File: config.mk
export PLATFORM = ihp-sg13g2
export DESIGN_NAME = spread_chipper
export DESIGN_NICKNAME = d
export VERILOG_FILES = /design/src/rtl/spread_pkg.sv /design/src/rtl/spread_code_gen.sv /design/src/rtl/spread_chipper.sv
export SDC_FILE = /design/constraint.sdc
export NUM_CORES = 1
export LEC_CHECK = 0
export ABC_AREA = 1
export BUFFER_PORTS_ARGS = -buffer_cell sg13g2_buf_1
export CAP_MARGIN = 20
export CORE_AREA = 20 20 83 86
export DETAILED_ROUTE_END_ITERATION = 7
export DIE_AREA = 0 0 103 106
export PLACE_DENSITY_LB_ADDON = 0.05
export RECOVER_POWER = 100
export SLEW_MARGIN = 20
export SYNTH_ARGS = -nofsm -noshare
export SYNTH_HDL_FRONTEND = slang
export SYNTH_SLANG_ARGS = --single-unit
File: constraint.sdc
create_clock -name i_clk -period 0.8 [get_ports i_clk]
set_input_delay 0 -clock i_clk [delete_from_list [all_inputs] [get_ports i_clk]]
set_output_delay 0 -clock i_clk [all_outputs]
set_load 0.02 [all_outputs]
File: src/rtl/spread_pkg.sv
// Shared constants for the spreading chipper: default spread factor and code,
// LFSR seed/taps, and the chip-counter width helper.
package spread_pkg;

  localparam int          SPREAD_DEF      = 24;
  localparam logic [23:0] SPREAD_CODE_DEF = 24'hE29B34;

  // Right-shifting Fibonacci LFSR for x^8+x^6+x^5+x^4+1: feedback is the XOR
  // of bits 0,2,3,4 and enters at bit 7; the chip is bit 0.
  localparam logic [7:0] LFSR_SEED = 8'h01;
  localparam logic [7:0] LFSR_TAPS = 8'b0001_1101;

  function automatic int cnt_w(input int s);
    return (s < 2) ? 1 : $clog2(s);
  endfunction

endpackage

File: src/rtl/spread_code_gen.sv
// Chip source. Default: fixed CODE pattern, MSB first, indexed by the chip
// counter. With SPREAD_LFSR_EN defined: 8-bit LFSR reseeded on restart and
// stepped per emitted chip; CODE and the index are then unused.
module spread_code_gen
  import spread_pkg::*;
#(
  parameter int                SPREAD = SPREAD_DEF,
  parameter logic [SPREAD-1:0] CODE   = SPREAD_CODE_DEF,
  parameter int                CW     = cnt_w(SPREAD)
) (
  input  logic          clk_i,
  input  logic          reset_i,
  input  logic          restart_i,
  input  logic          step_i,
  input  logic [CW-1:0] idx_i,
  output logic          chip_o
);

`ifdef SPREAD_LFSR_EN
  logic [7:0] lfsr_q, lfsr_d;
  logic       unused_idx;
  assign unused_idx = &{1'b0, idx_i};

  // Restart has priority so a bit loaded on its predecessor's last chip
  // starts from the seed.
  always_comb begin
    lfsr_d = lfsr_q;
    if (restart_i)   lfsr_d = LFSR_SEED;
    else if (step_i) lfsr_d = {^(lfsr_q & LFSR_TAPS), lfsr_q[7:1]};
  end

  // LFSR state register.
  always_ff @(posedge clk_i) begin
    if (reset_i) lfsr_q <= LFSR_SEED;
    else         lfsr_q <= lfsr_d;
  end

  assign chip_o = lfsr_q[0];
`else
  logic unused_ctl;
  assign unused_ctl = &{1'b0, clk_i, reset_i, restart_i, step_i};
  assign chip_o = CODE[CW'(SPREAD-1) - idx_i];
`endif

endmodule

File: src/rtl/spread_chipper.sv
// Direct-sequence spreader: a 1-bit hold buffer feeds a chip engine that emits
// SPREAD registered chips (bit XOR code chip) per input bit, with i_enable
// stalling the chip stream. Optional macro: SPREAD_LFSR_EN selects an LFSR
// chip source instead of CODE.
module spread_chipper
  import spread_pkg::*;
#(
  parameter int                SPREAD = SPREAD_DEF,
  parameter logic [SPREAD-1:0] CODE   = SPREAD_CODE_DEF
) (
  input  logic i_clk,
  input  logic i_reset,
  input  logic i_data,
  input  logic i_valid,
  output logic o_ready,
  input  logic i_enable,
  output logic o_data,
  output logic o_valid
);

  localparam int            CW   = cnt_w(SPREAD);
  localparam logic [CW-1:0] LAST = CW'(SPREAD-1);

  logic          buf_bit_q, buf_bit_d, buf_full_q, buf_full_d;
  logic          bit_q, bit_d, act_q, act_d;
  logic [CW-1:0] cnt_q, cnt_d;
  logic          o_data_q, o_data_d, o_valid_q, o_valid_d;
  logic          emit, last, load, accept, chip;

  assign o_ready = ~buf_full_q;
  assign o_data  = o_data_q;
  assign o_valid = o_valid_q;

  assign emit   = act_q & i_enable;
  assign last   = emit & (cnt_q == LAST);
  assign load   = buf_full_q & (~act_q | last);
  assign accept = i_valid & ~buf_full_q;

  spread_code_gen #(.SPREAD(SPREAD), .CODE(CODE), .CW(CW)) u_code (
    .clk_i     (i_clk),
    .reset_i   (i_reset),
    .restart_i (load),
    .step_i    (emit),
    .idx_i     (cnt_q),
    .chip_o    (chip)
  );

  // Next state for buffer and engine; accept (buffer empty) and load (buffer
  // full) can never coincide, so the buffer updates are exclusive.
  always_comb begin
    buf_bit_d  = buf_bit_q;
    buf_full_d = buf_full_q;
    bit_d      = bit_q;
    act_d      = act_q;
    cnt_d      = cnt_q;
    o_data_d   = o_data_q;
    o_valid_d  = 1'b0;
    if (accept) begin
      buf_bit_d  = i_data;
      buf_full_d = 1'b1;
    end
    if (emit) begin
      o_data_d  = bit_q ^ chip;
      o_valid_d = 1'b1;
      cnt_d     = last ? '0 : cnt_q + 1'b1;
      if (last) act_d = 1'b0;
    end
    if (load) begin
      buf_full_d = 1'b0;
      bit_d      = buf_bit_q;
      act_d      = 1'b1;
      cnt_d      = '0;
    end
  end

  // State registers; reset drops any buffered bit and partial chip sequence.
  always_ff @(posedge i_clk) begin
    if (i_reset) begin
      buf_bit_q  <= 1'b0;
      buf_full_q <= 1'b0;
      bit_q      <= 1'b0;
      act_q      <= 1'b0;
      cnt_q      <= '0;
      o_data_q   <= 1'b0;
      o_valid_q  <= 1'b0;
    end else begin
      buf_bit_q  <= buf_bit_d;
      buf_full_q <= buf_full_d;
      bit_q      <= bit_d;
      act_q      <= act_d;
      cnt_q      <= cnt_d;
      o_data_q   <= o_data_d;
      o_valid_q  <= o_valid_d;
    end
  end

endmodule

==> out/results.tsv, run 1 <==
metric	value	unit
timing.rr.end	bit_q	
area_growth	30.2	%
clock_skew	0.00315	ns
critPathLaunchType	flip-flop	
critical_path_required	0.85	ns
setup_viol	8	
cp-end-kind	flip-flop	
grt_pass1_wl	2960	µm
worstSkewPairLatency	0.17	ns
synth_cell_types	17	
synth_seq_area_share	0.497	
coreArea	0.00377	mm²
crit_type	reg -> reg	
worst-path-buf-inv	1	
min_path_type	in -> reg	
ff2ff_path_depth	7	
arrival	0.90	ns
p_leak	146	nW
io_buffers	7	
path_cells	nand2_2 > nor3_2 > a21oi_2 > nor2_2 > buf_1 > nor2_2 > nor3_2	
drv_fanout	0	
metal2_length	986	µm
cts_made_buffers	3	
place_ws	-0.0554	ns
hold_end	buf_full_q	
ir_drop	0.00428	V
whs	0.0292	ns
syn_area	0.00108	mm²
detailed_place_hpwl	1420	µm
wl_metal4	37	µm
syn_area_per_cell	14.1	µm²
finalWirelength	1740	µm
gp_congestion	0.453	
hold_start	i_valid	
drive_above_1_share	0.277	
cts.path.max_buffers	2	
hold_depth	3	
tap_cells	0	
slew_headroom	0.947	
viasPerCell	4.61	
path_depth	7	
cts.sinks	11	
p_total	0.00107	W
dr.pass1.iters	4	
setup_slack	-0.0538	ns
drc	0	
postSynthCellCount	77	
r2r_slack	-0.05	ns
critical-path-top-delay-family	simple AND/OR/NAND/NOR gates	
diodes	0	
hold_buffers	0	
dr_wl_metal3	716	µm
powerDensity	758	mW/mm²
drv_slew	0	
rows	16	
wl_per_cell	15.5	µm
antenna_found_initial	0	
die_height	106	µm
cts_tree	built	
max_freq	1170	MHz
rsz0062_at_grt	true	
status	finished, violations left	
ys_seq_elements	11	
hold_viol_final	0	
design.die.area	0.0109	mm²
ys_warn_count	1	
violations	negative setup slack	
die_width	103	µm
min_period	0.854	ns
ctsHtreeMaxLevel	1	
io_pins	8	
initial_utilization	0.287	
finalCritPeriodShare	1.07	
grt-ovfl-total	0	
yosys.area.top_type	dfrbpq_1	
tns	-0.298	ns
grt_max_degree	7	
grt_pass1_vias	547	
yosys-top-cells-area	dfrbpq_1 (50%), nand2_1 (10%), inv_1 (6.5%)	
root_buffer	buf_2	
rr_startpoint	cnt_q[0]	
vias	516	
cpPeakStageDelay	0.23	ns
cp_max_fo	4	
cpMaxStageDelayCell	dfrbpq_2	
path_clk_slew	0.07	ns
nNetsFinal	118	
grt_use_total	0.0253	
maxCapViolations	0	
synth_top_area_frac	0.497	
tightest_slew	0.133	ns
top_layer	Metal4	
drt_iter0_drc	21	
final_antenna_net_count	0	
==> tightest hold or removal path, stage by stage <==
cell	delay, ns
buf_1	0.06
inv_1	0.05
a21oi_1	0.06
==> report_power, final <==
part           total [W]  internal (W)  switching, W
logic          0.0000865     0.0000336     0.0000529
registers       0.000779      0.000768     0.0000109
clock network   0.000203     0.0000790      0.000124
==> synthesized netlist by cell type <==
master and number:
a21oi_1 7, nand3_1 2, o21ai_1 1, nand2b_2 1, dfrbpq_1 11, nand2_2 2, nor2b_1 4, nor2_1 8
nor3_1 5, nor2_2 2, inv_1 13, xor2_1 1, inv_2 1, nor3_2 2, a21oi_2 1, nand2_1 15
tiehi 1
==> cell type report <==
class | instances | area, µm²
fill | 275 | 2360
sequential | 11 | 544
multi-input combinational | 51 | 519
timing repair buffer | 21 | 152
inverter | 14 | 81.6
tie | 11 | 79.8
clock buffer | 3 | 27.2
clock inverter | 1 | 5.44
==> stage by stage <==
stage / instance area, µm² / cells / util
after floorplan: 1160 / 87 / -
after global placement: 1300 / 106 / 0.344
after detailed placement: 1300 / 106 / 0.344
after CTS: 1350 / 111 / 0.357
after global routing: 1410 / 112 / 0.374
final: 1410 / 112 / 0.374
==> kinds of logic after synthesis <==
logic type / share of synthesized area
and+or+nand+nor: 0.330
buffers and inverters: 0.0720
DFF: 0.497
AOI/OAI and AO/OA: 0.0804
xor gates and xnor gates: 0.0134
other: 0.00670
==> flip-flops by register name, summed over array words and instances, names as in the netlist <==
name        count
buf_bit_q       1
buf_full_q      1
cnt_q           5
o_data          1
act_q           1
o_valid         1
bit_q           1
==> how the worst max path moves through the flow <==
stage | startpoint | end | slack [ns]
after floorplan | cnt_q[0] | cnt_q[2] | -0.03
after global placement | cnt_q[2] | buf_full_q | -0.06
after detailed placement | cnt_q[0] | cnt_q[1] | -0.06
after CTS | cnt_q[1] | o_data | -0.07
after global routing | cnt_q[0] | bit_q | -0.13
final | cnt_q[0] | bit_q | -0.05
==> metal layers <==
metal / track usage / vias up
Metal1: - / 306
Metal2: 0.0685 / 204
Metal3: 0.0375 / 6
Metal4: 0 / 0
Metal5: 0 / -
==> placed cells by master, fill, tap and decap left out, drive strengths merged <==
cell type  instances
o21ai              1
nor2b              4
inv               15
xor2               1
nor3               7
tiehi             11
nor2              10
dfrbpq            11
nand2             17
nand2b             1
nand3              2
a21oi              8
buf               24
==> repair_timing <==
item,in CTS,in global routing
pin swaps,1,2
resized for setup,3,14
setup endpoints to repair,8,9
setup buffers,1,1
endpoints found under the hold margin,0,0
(Power assumes the default switching activity.)
==> run 2, diff against run 1 <==
--- a/config.mk
+++ b/config.mk
@@ -9,11 +9,13 @@
 export BUFFER_PORTS_ARGS = -buffer_cell sg13g2_buf_1
 export CAP_MARGIN = 20
 export CORE_AREA = 20 20 83 86
+export CTS_CLUSTER_SIZE = 4
 export DETAILED_ROUTE_END_ITERATION = 7
 export DIE_AREA = 0 0 103 106
-export PLACE_DENSITY_LB_ADDON = 0.05
+export PLACE_DENSITY = 0.57
 export RECOVER_POWER = 100
 export SLEW_MARGIN = 20
 export SYNTH_ARGS = -nofsm -noshare
 export SYNTH_HDL_FRONTEND = slang
+export SYNTH_HIERARCHICAL = 1
 export SYNTH_SLANG_ARGS = --single-unit
==> run 2 against run 1 <==
The run still ends with negative setup slack unresolved; sequential power is essentially flat; non-clock buffer count grew 1; clock power shrank 2%; die area is the same; critical path depth is the same; first-iteration DRC count grew 48%; worst setup slack gained 0.014 ns; via count shrank 3.1%; core utilization is essentially flat; clock skew grew 0.0033 ns; cell count shrank 2.7%; area after synthesis grew 2.7%; critical path type unchanged; largest cell class unchanged; largest power group unchanged.
==> out/results.tsv, run 2 <==
metric	value	unit	change
status	finished, violations left		unchanged
violations	negative setup slack		unchanged
timing.rr.end	cnt_q[4]		was bit_q
finalWirelength	1680	µm	was 1740 µm
power.net_switching	0.000179	W	was 0.000188 W
syn_area_per_cell	15.2	µm²	was 14.1 µm²
design.die.area	0.0109	mm²	unchanged
setup_slack	-0.0396	ns	was -0.0538 ns
tns	-0.246	ns	was -0.298 ns
ys_warn_count	4		was 1
powerDensity	759	mW/mm²	was 758 mW/mm²
wl_metal4	18	µm	was 37 µm
root_buffer	buf_2		unchanged
rows	16		unchanged
viasPerCell	4.59		was 4.61
final_antenna_net_count	0		unchanged
finalCritPeriodShare	1.05		was 1.07
grt-ovfl-total	0		unchanged
hold_depth	2		was 3
top_layer	Metal4		unchanged
rsz0062_at_grt	true		unchanged
drc	0		unchanged
hold_start	i_reset		was i_valid
cp_max_fo	5		was 4
hold_viol_final	0		unchanged
layout_commonest_cell	buf_1		unchanged
final_cell_mix	buf_1 (19), tiehi (11), nand2_1 (9), inv_1 (9), nand2_2 (7)		was buf_1 (21), inv_1 (12), tiehi (11)
die_height	106	µm	unchanged
gp_congestion	0.515		was 0.453
clock_skew	0.00640	ns	was 0.00315 ns
cts_tree	built		unchanged
drt_iter0_drc	31		was 21
tap_cells	0		unchanged
max_freq	1190	MHz	was 1170 MHz
dr.pass1.iters	4		unchanged
cts.sinks	11		unchanged
maxCapViolations	0		unchanged
crit_type	reg -> reg		unchanged
critPathLaunchType	flip-flop		unchanged
die_width	103	µm	unchanged
tightest_slew	0.125	ns	was 0.133 ns
grt_pass1_vias	498		was 547
stdcell_area	0.00141	mm²	about the same
top_register	cnt_q		unchanged
arrival	0.89	ns	was 0.90 ns
ctsHtreeMaxLevel	1		unchanged
worstSkewPairLatency	0.17	ns	about the same
hold_end	buf_bit_q		was buf_full_q
min_period	0.840	ns	was 0.854 ns
critical_path_required	0.85	ns	about the same
rr_startpoint	cnt_q[0]		unchanged
intPower	0.000889	W	was 0.000881 W
vias	500		was 516
cts.path.max_buffers	2		unchanged
io_buffers	7		unchanged
min_path_type	in -> reg		unchanged
largest_reg_flops	5		unchanged
power_frac_seq	0.730		was 0.729
ff2ff_path_depth	7		unchanged
setup_viol	8		unchanged
diodes	0		unchanged
postSynthCellCount	73		was 77
coreArea	0.00377	mm²	unchanged
dpl_cell_area	0.00132	mm²	was 0.00130 mm²
slew_headroom	0.950		was 0.947
r2r_slack	-0.04	ns	was -0.05 ns
cts_made_buffers	3		unchanged
antenna_found_initial	0		unchanged
ir_drop	0.00939	V	was 0.00428 V
io_pins	8		unchanged
cp-end-kind	flip-flop		unchanged
p_comb_frac	0.084		was 0.081
swShare	0.168		was 0.176
detailed_place_hpwl	1330	µm	was 1420 µm
syn_area	0.00111	mm²	was 0.00108 mm²
dr_wl_metal3	788	µm	was 716 µm
wl_per_cell	15.4	µm	was 15.5 µm
p_leak	149	nW	was 146 nW
grt_pass1_wl	2800	µm	was 2960 µm
grt_max_degree	8		was 7
area_growth	26.6	%	was 30.2%
initial_utilization	0.295		was 0.287
drive_above_1_share	0.275		was 0.277
metal2_length	875	µm	was 986 µm
pwr-share-clk	0.186		was 0.190
nNetsFinal	115		was 118
drv_slew	0		unchanged
grt_use_total	0.0247		was 0.0253
path_clk_slew	0.07	ns	about the same
drv_fanout	0		unchanged
-- run 2: cell types whose count changed in the layout (fill, tap and decap cells not counted), sizes merged --
cell and change:
inv -4, o21ai +1, xor2 +2, nand2 -1, nor3 -5, nand2b +1, nand3 +2, dlygate4sd3 +1
xnor2 +2, nor2b -2
-- run 2: final cells by class --
type                    instances  area (µm²)
clock buffers                   3        27.2
multi-input cells              51         513
clock inverters                 1        5.44
inverters                      10        61.7
tie cells                      11        79.8
flip-flops and latches         11         548
repair buffers                 22         172
fillers                       264        2370
-- run 2: what timing repair did --
action,CTS,global route
hold buffers,1,0
pin swaps,1,2
setup buffers,0,3
endpoints found under the hold margin,1,0
setup endpoints to repair,8,8
resized for setup,5,4
-- run 2: worst max-delay path by stage --
stage	slack [ns]	end	from
floorplan	0.002	o_data	cnt_q[2]
global placement	-0.03	o_data	cnt_q[1]
detailed placement	-0.06	o_data	cnt_q[1]
CTS	-0.04	o_data	cnt_q[2]
global route	-0.13	o_data	cnt_q[1]
finish	-0.04	cnt_q[4]	cnt_q[0]
-- run 2: worst max-delay path: stages (launching register included) --
cell and delay (ns):
dfrbpq_2 0.22, buf_2 0.09, nand2_2 0.06, nor2_2 0.10, nand2_2 0.07, nor2_2 0.06
nand2_1 0.07, a21oi_2 0.06
-- run 2: per-layer routing --
| layer | GRT usage | vias to the layer above |
|---|---|---|
| Metal2 | 0.0621 | 198 |
| Metal3 | 0.0398 | 3 |
| Metal4 | 0 | 0 |
| Metal5 | 0 | - |
| Metal1 | - | 299 |
-- run 2: metrics by stage --
step	worst slack, ns	instances	hold slack [ns]	power [W]	util
after floorplan	0.00183	83	0.0527	0.000849	-
after global placement	-0.0299	101	0.182	0.000876	0.350
after detailed placement	-0.0552	101	0.189	0.000877	0.350
after CTS	-0.0415	106	0.00346	0.00107	0.365
after global routing	-0.128	109	0.00821	0.00111	0.373
final	-0.0396	109	0.00348	0.00107	0.373
-- run 2: power groups by stage --
stage	Sequential (W)	Combinational [W]	Clock, W
floorplan	0.000796	0.0000532	0
detailed placement	0.000794	0.0000829	0
finish	0.000780	0.0000903	0.000198
global route	0.000779	0.000102	0.000233
global placement	0.000794	0.0000820	0
CTS	0.000781	0.0000861	0.000207
==> run 3, diff against run 2 <==
--- a/config.mk
+++ b/config.mk
@@ -12,7 +12,7 @@
 export CTS_CLUSTER_SIZE = 4
 export DETAILED_ROUTE_END_ITERATION = 7
 export DIE_AREA = 0 0 103 106
-export PLACE_DENSITY = 0.57
+export PLACE_DENSITY_LB_ADDON = 0.05
 export RECOVER_POWER = 100
 export SLEW_MARGIN = 20
 export SYNTH_ARGS = -nofsm -noshare
==> run 3 against run 2 <==
The flow still finishes with violations (negative setup slack); highest routed layer unchanged; sequential power barely moved; count of clock-buffer cells in the layout did not move; die area is the same; critical path type unchanged; total power fell by 0.12%; core utilization shrank 0.34 points; via count down 2.2%; flip-flop and latch count unchanged; wire length grew 3.2%; largest power group unchanged; combinational power is 3.4% lower.
==> out/results.tsv, run 3 (same netlist as run 2, synthesis figures left out) <==
metric	value	unit	change
final_antenna_net_count	0		unchanged
use_metal3	0.0431		was 0.0398
drive_above_1_share	0.302		was 0.275
cts_made_buffers	3		unchanged
grt_pass1_wl	2970	µm	was 2800 µm
setup_viol	1		was 8
powerDensity	765	mW/mm²	was 759 mW/mm²
p_leak	149	nW	about the same
crit_type	reg -> reg		unchanged
hold_depth	2		unchanged
fillCellCount	268		was 264
arrival	0.86	ns	was 0.89 ns
critPathLaunchType	flip-flop		unchanged
drv_slew	0		unchanged
grt_max_degree	8		unchanged
path_clk_slew	0.07	ns	about the same
rsz0062_at_grt	true		unchanged
coreArea	0.00377	mm²	unchanged
layout_commonest_cell	buf_1		unchanged
ctsHtreeMaxLevel	1		unchanged
clock_skew	0.00107	ns	was 0.00640 ns
setup_slack	-0.0103	ns	was -0.0396 ns
min_path_type	in -> reg		unchanged
min_period	0.810	ns	was 0.840 ns
dr.pass1.iters	4		unchanged
ir_drop	0.00471	V	was 0.00939 V
wl_metal4	2	µm	was 18 µm
die_height	106	µm	unchanged
place_ws	-0.0459	ns	was -0.0552 ns
multi_input_area	528	µm²	was 513 µm²
dr_wl_metal3	797	µm	was 788 µm
die_width	103	µm	unchanged
hold_viol_final	0		unchanged
drt_iter0_drc	17		was 31
diodes	0		unchanged
io_pins	8		unchanged
initial_utilization	0.295		unchanged
design.die.area	0.0109	mm²	unchanged
final_cell_mix	buf_1 (18), tiehi (11), inv_1 (9), nand2_1 (9)		was buf_1 (19), tiehi (11), nand2_1 (9), inv_1 (9), nand2_2 (7)
critical_path_required	0.85	ns	about the same
grt_use_total	0.0255		was 0.0247
status	finished, violations left		unchanged
grt_pass1_vias	540		was 498
p_total	0.00107	W	about the same
cts.sinks	11		unchanged
metal2_length	935	µm	was 875 µm
gp_congestion	0.503		was 0.515
use_metal2	0.0616		was 0.0621
final-seq-area	548	µm²	unchanged
tap_cells	0		unchanged
worstSkewPairLatency	0.16	ns	was 0.17 ns
maxCapViolations	0		unchanged
viasPerCell	4.61		was 4.59
antenna_found_initial	0		unchanged
busiest_layer	Metal2		unchanged
drc	0		unchanged
cts.path.max_buffers	2		unchanged
tightest_slew	0.130	ns	was 0.125 ns
cts_tree	built		unchanged
slew_headroom	0.948		was 0.950
finalWirelength	1740	µm	was 1680 µm
grt-ovfl-total	0		unchanged
violations	negative setup slack		unchanged
largest_reg_flops	5		unchanged
max_freq	1230	MHz	was 1190 MHz
io_buffers	7		unchanged
detailed_place_hpwl	1370	µm	was 1330 µm
metal4_usage	0		unchanged
cp_max_fo	6		was 5
area_growth	25.4	%	was 26.6%
ff2ff_path_depth	8		was 7
drv_fanout	0		unchanged
cp-end-kind	flip-flop		unchanged
rows	16		unchanged
finalCritPeriodShare	1.01		was 1.05
root_buffer	buf_2		unchanged
vias	489		was 500
nNetsFinal	112		was 115
top_register	cnt_q		unchanged
wl_per_cell	16.4	µm	was 15.4 µm
## run 3: cell count changes in the layout (fill, tap and decap cells not counted)
cell / delta
a21oi_1: -2
a21oi_2: +2
buf_1: -1
buf_2: -2
buf_4: +1
dlygate4sd3_1: -1
nor2_1: -1
nor2_2: +1
## run 3: final timing paths
path                                 from         to  slack [ns]
worst max-delay path             cnt_q[0]     o_data       -0.01
worst min-delay path              i_reset  buf_bit_q        0.02
worst max register to register   cnt_q[0]     o_data       -0.01
worst min register to register  buf_bit_q  buf_bit_q        0.31
## run 3: area by class of cell
class | instances | share of cell area
tie cells | 11 | 0.0572
flip-flops and latches | 11 | 0.393
clock inverters | 1 | 0.00390
multi-input cells | 51 | 0.378
inverters | 10 | 0.0442
repair buffers | 19 | 0.104
clock buffers | 3 | 0.0195
## run 3: timing repair
item                       in CTS  in global routing
setup buffers                   1                  0
hold buffers                    0                  0
pin swaps                       4                  5
setup endpoints to repair       8                  8
hold endpoints to repair        0                  0
gates resized for setup         6                  3
cloned                          0                  0
## run 3: through the flow
step / TNS [ns] / util / hold slack (ns) / std cells / instance area [µm²]
2_1_floorplan: 0 / - / 0.0527 / 83 / 1190
3_3_place_gp: -0.0765 / 0.351 / 0.200 / 101 / 1330
3_5_place_dp: -0.212 / 0.351 / 0.202 / 101 / 1330
4_1_cts: -0.0242 / 0.366 / 0.0176 / 106 / 1380
5_1_grt: -0.576 / 0.370 / 0.0146 / 106 / 1400
6_report: -0.0103 / 0.370 / 0.0171 / 106 / 1400
## run 3: critical path, cell delays in order, from the launching register on
cell and delay, ns:
dfrbpq_2 0.23, inv_1 0.04, nand3_1 0.07, nand2_1 0.04
nand2_1 0.06, nor2_2 0.06, nor2b_2 0.04, xnor2_1 0.09
a21oi_1 0.06
## run 3: per-layer routing
layer | vias up | part of all wire
Metal1 | 289 | -
Metal2 | 198 | 0.54
Metal3 | 2 | 0.46
Metal4 | 0 | 0.0012
Metal5 | - | 0
## run 3: power by group
part / internal (W) / switching [W]
Sequential: 0.000770 / 0.0000122
Combinational: 0.0000373 / 0.0000499
Clock: 0.0000789 / 0.000119
Total: 0.000886 / 0.000181
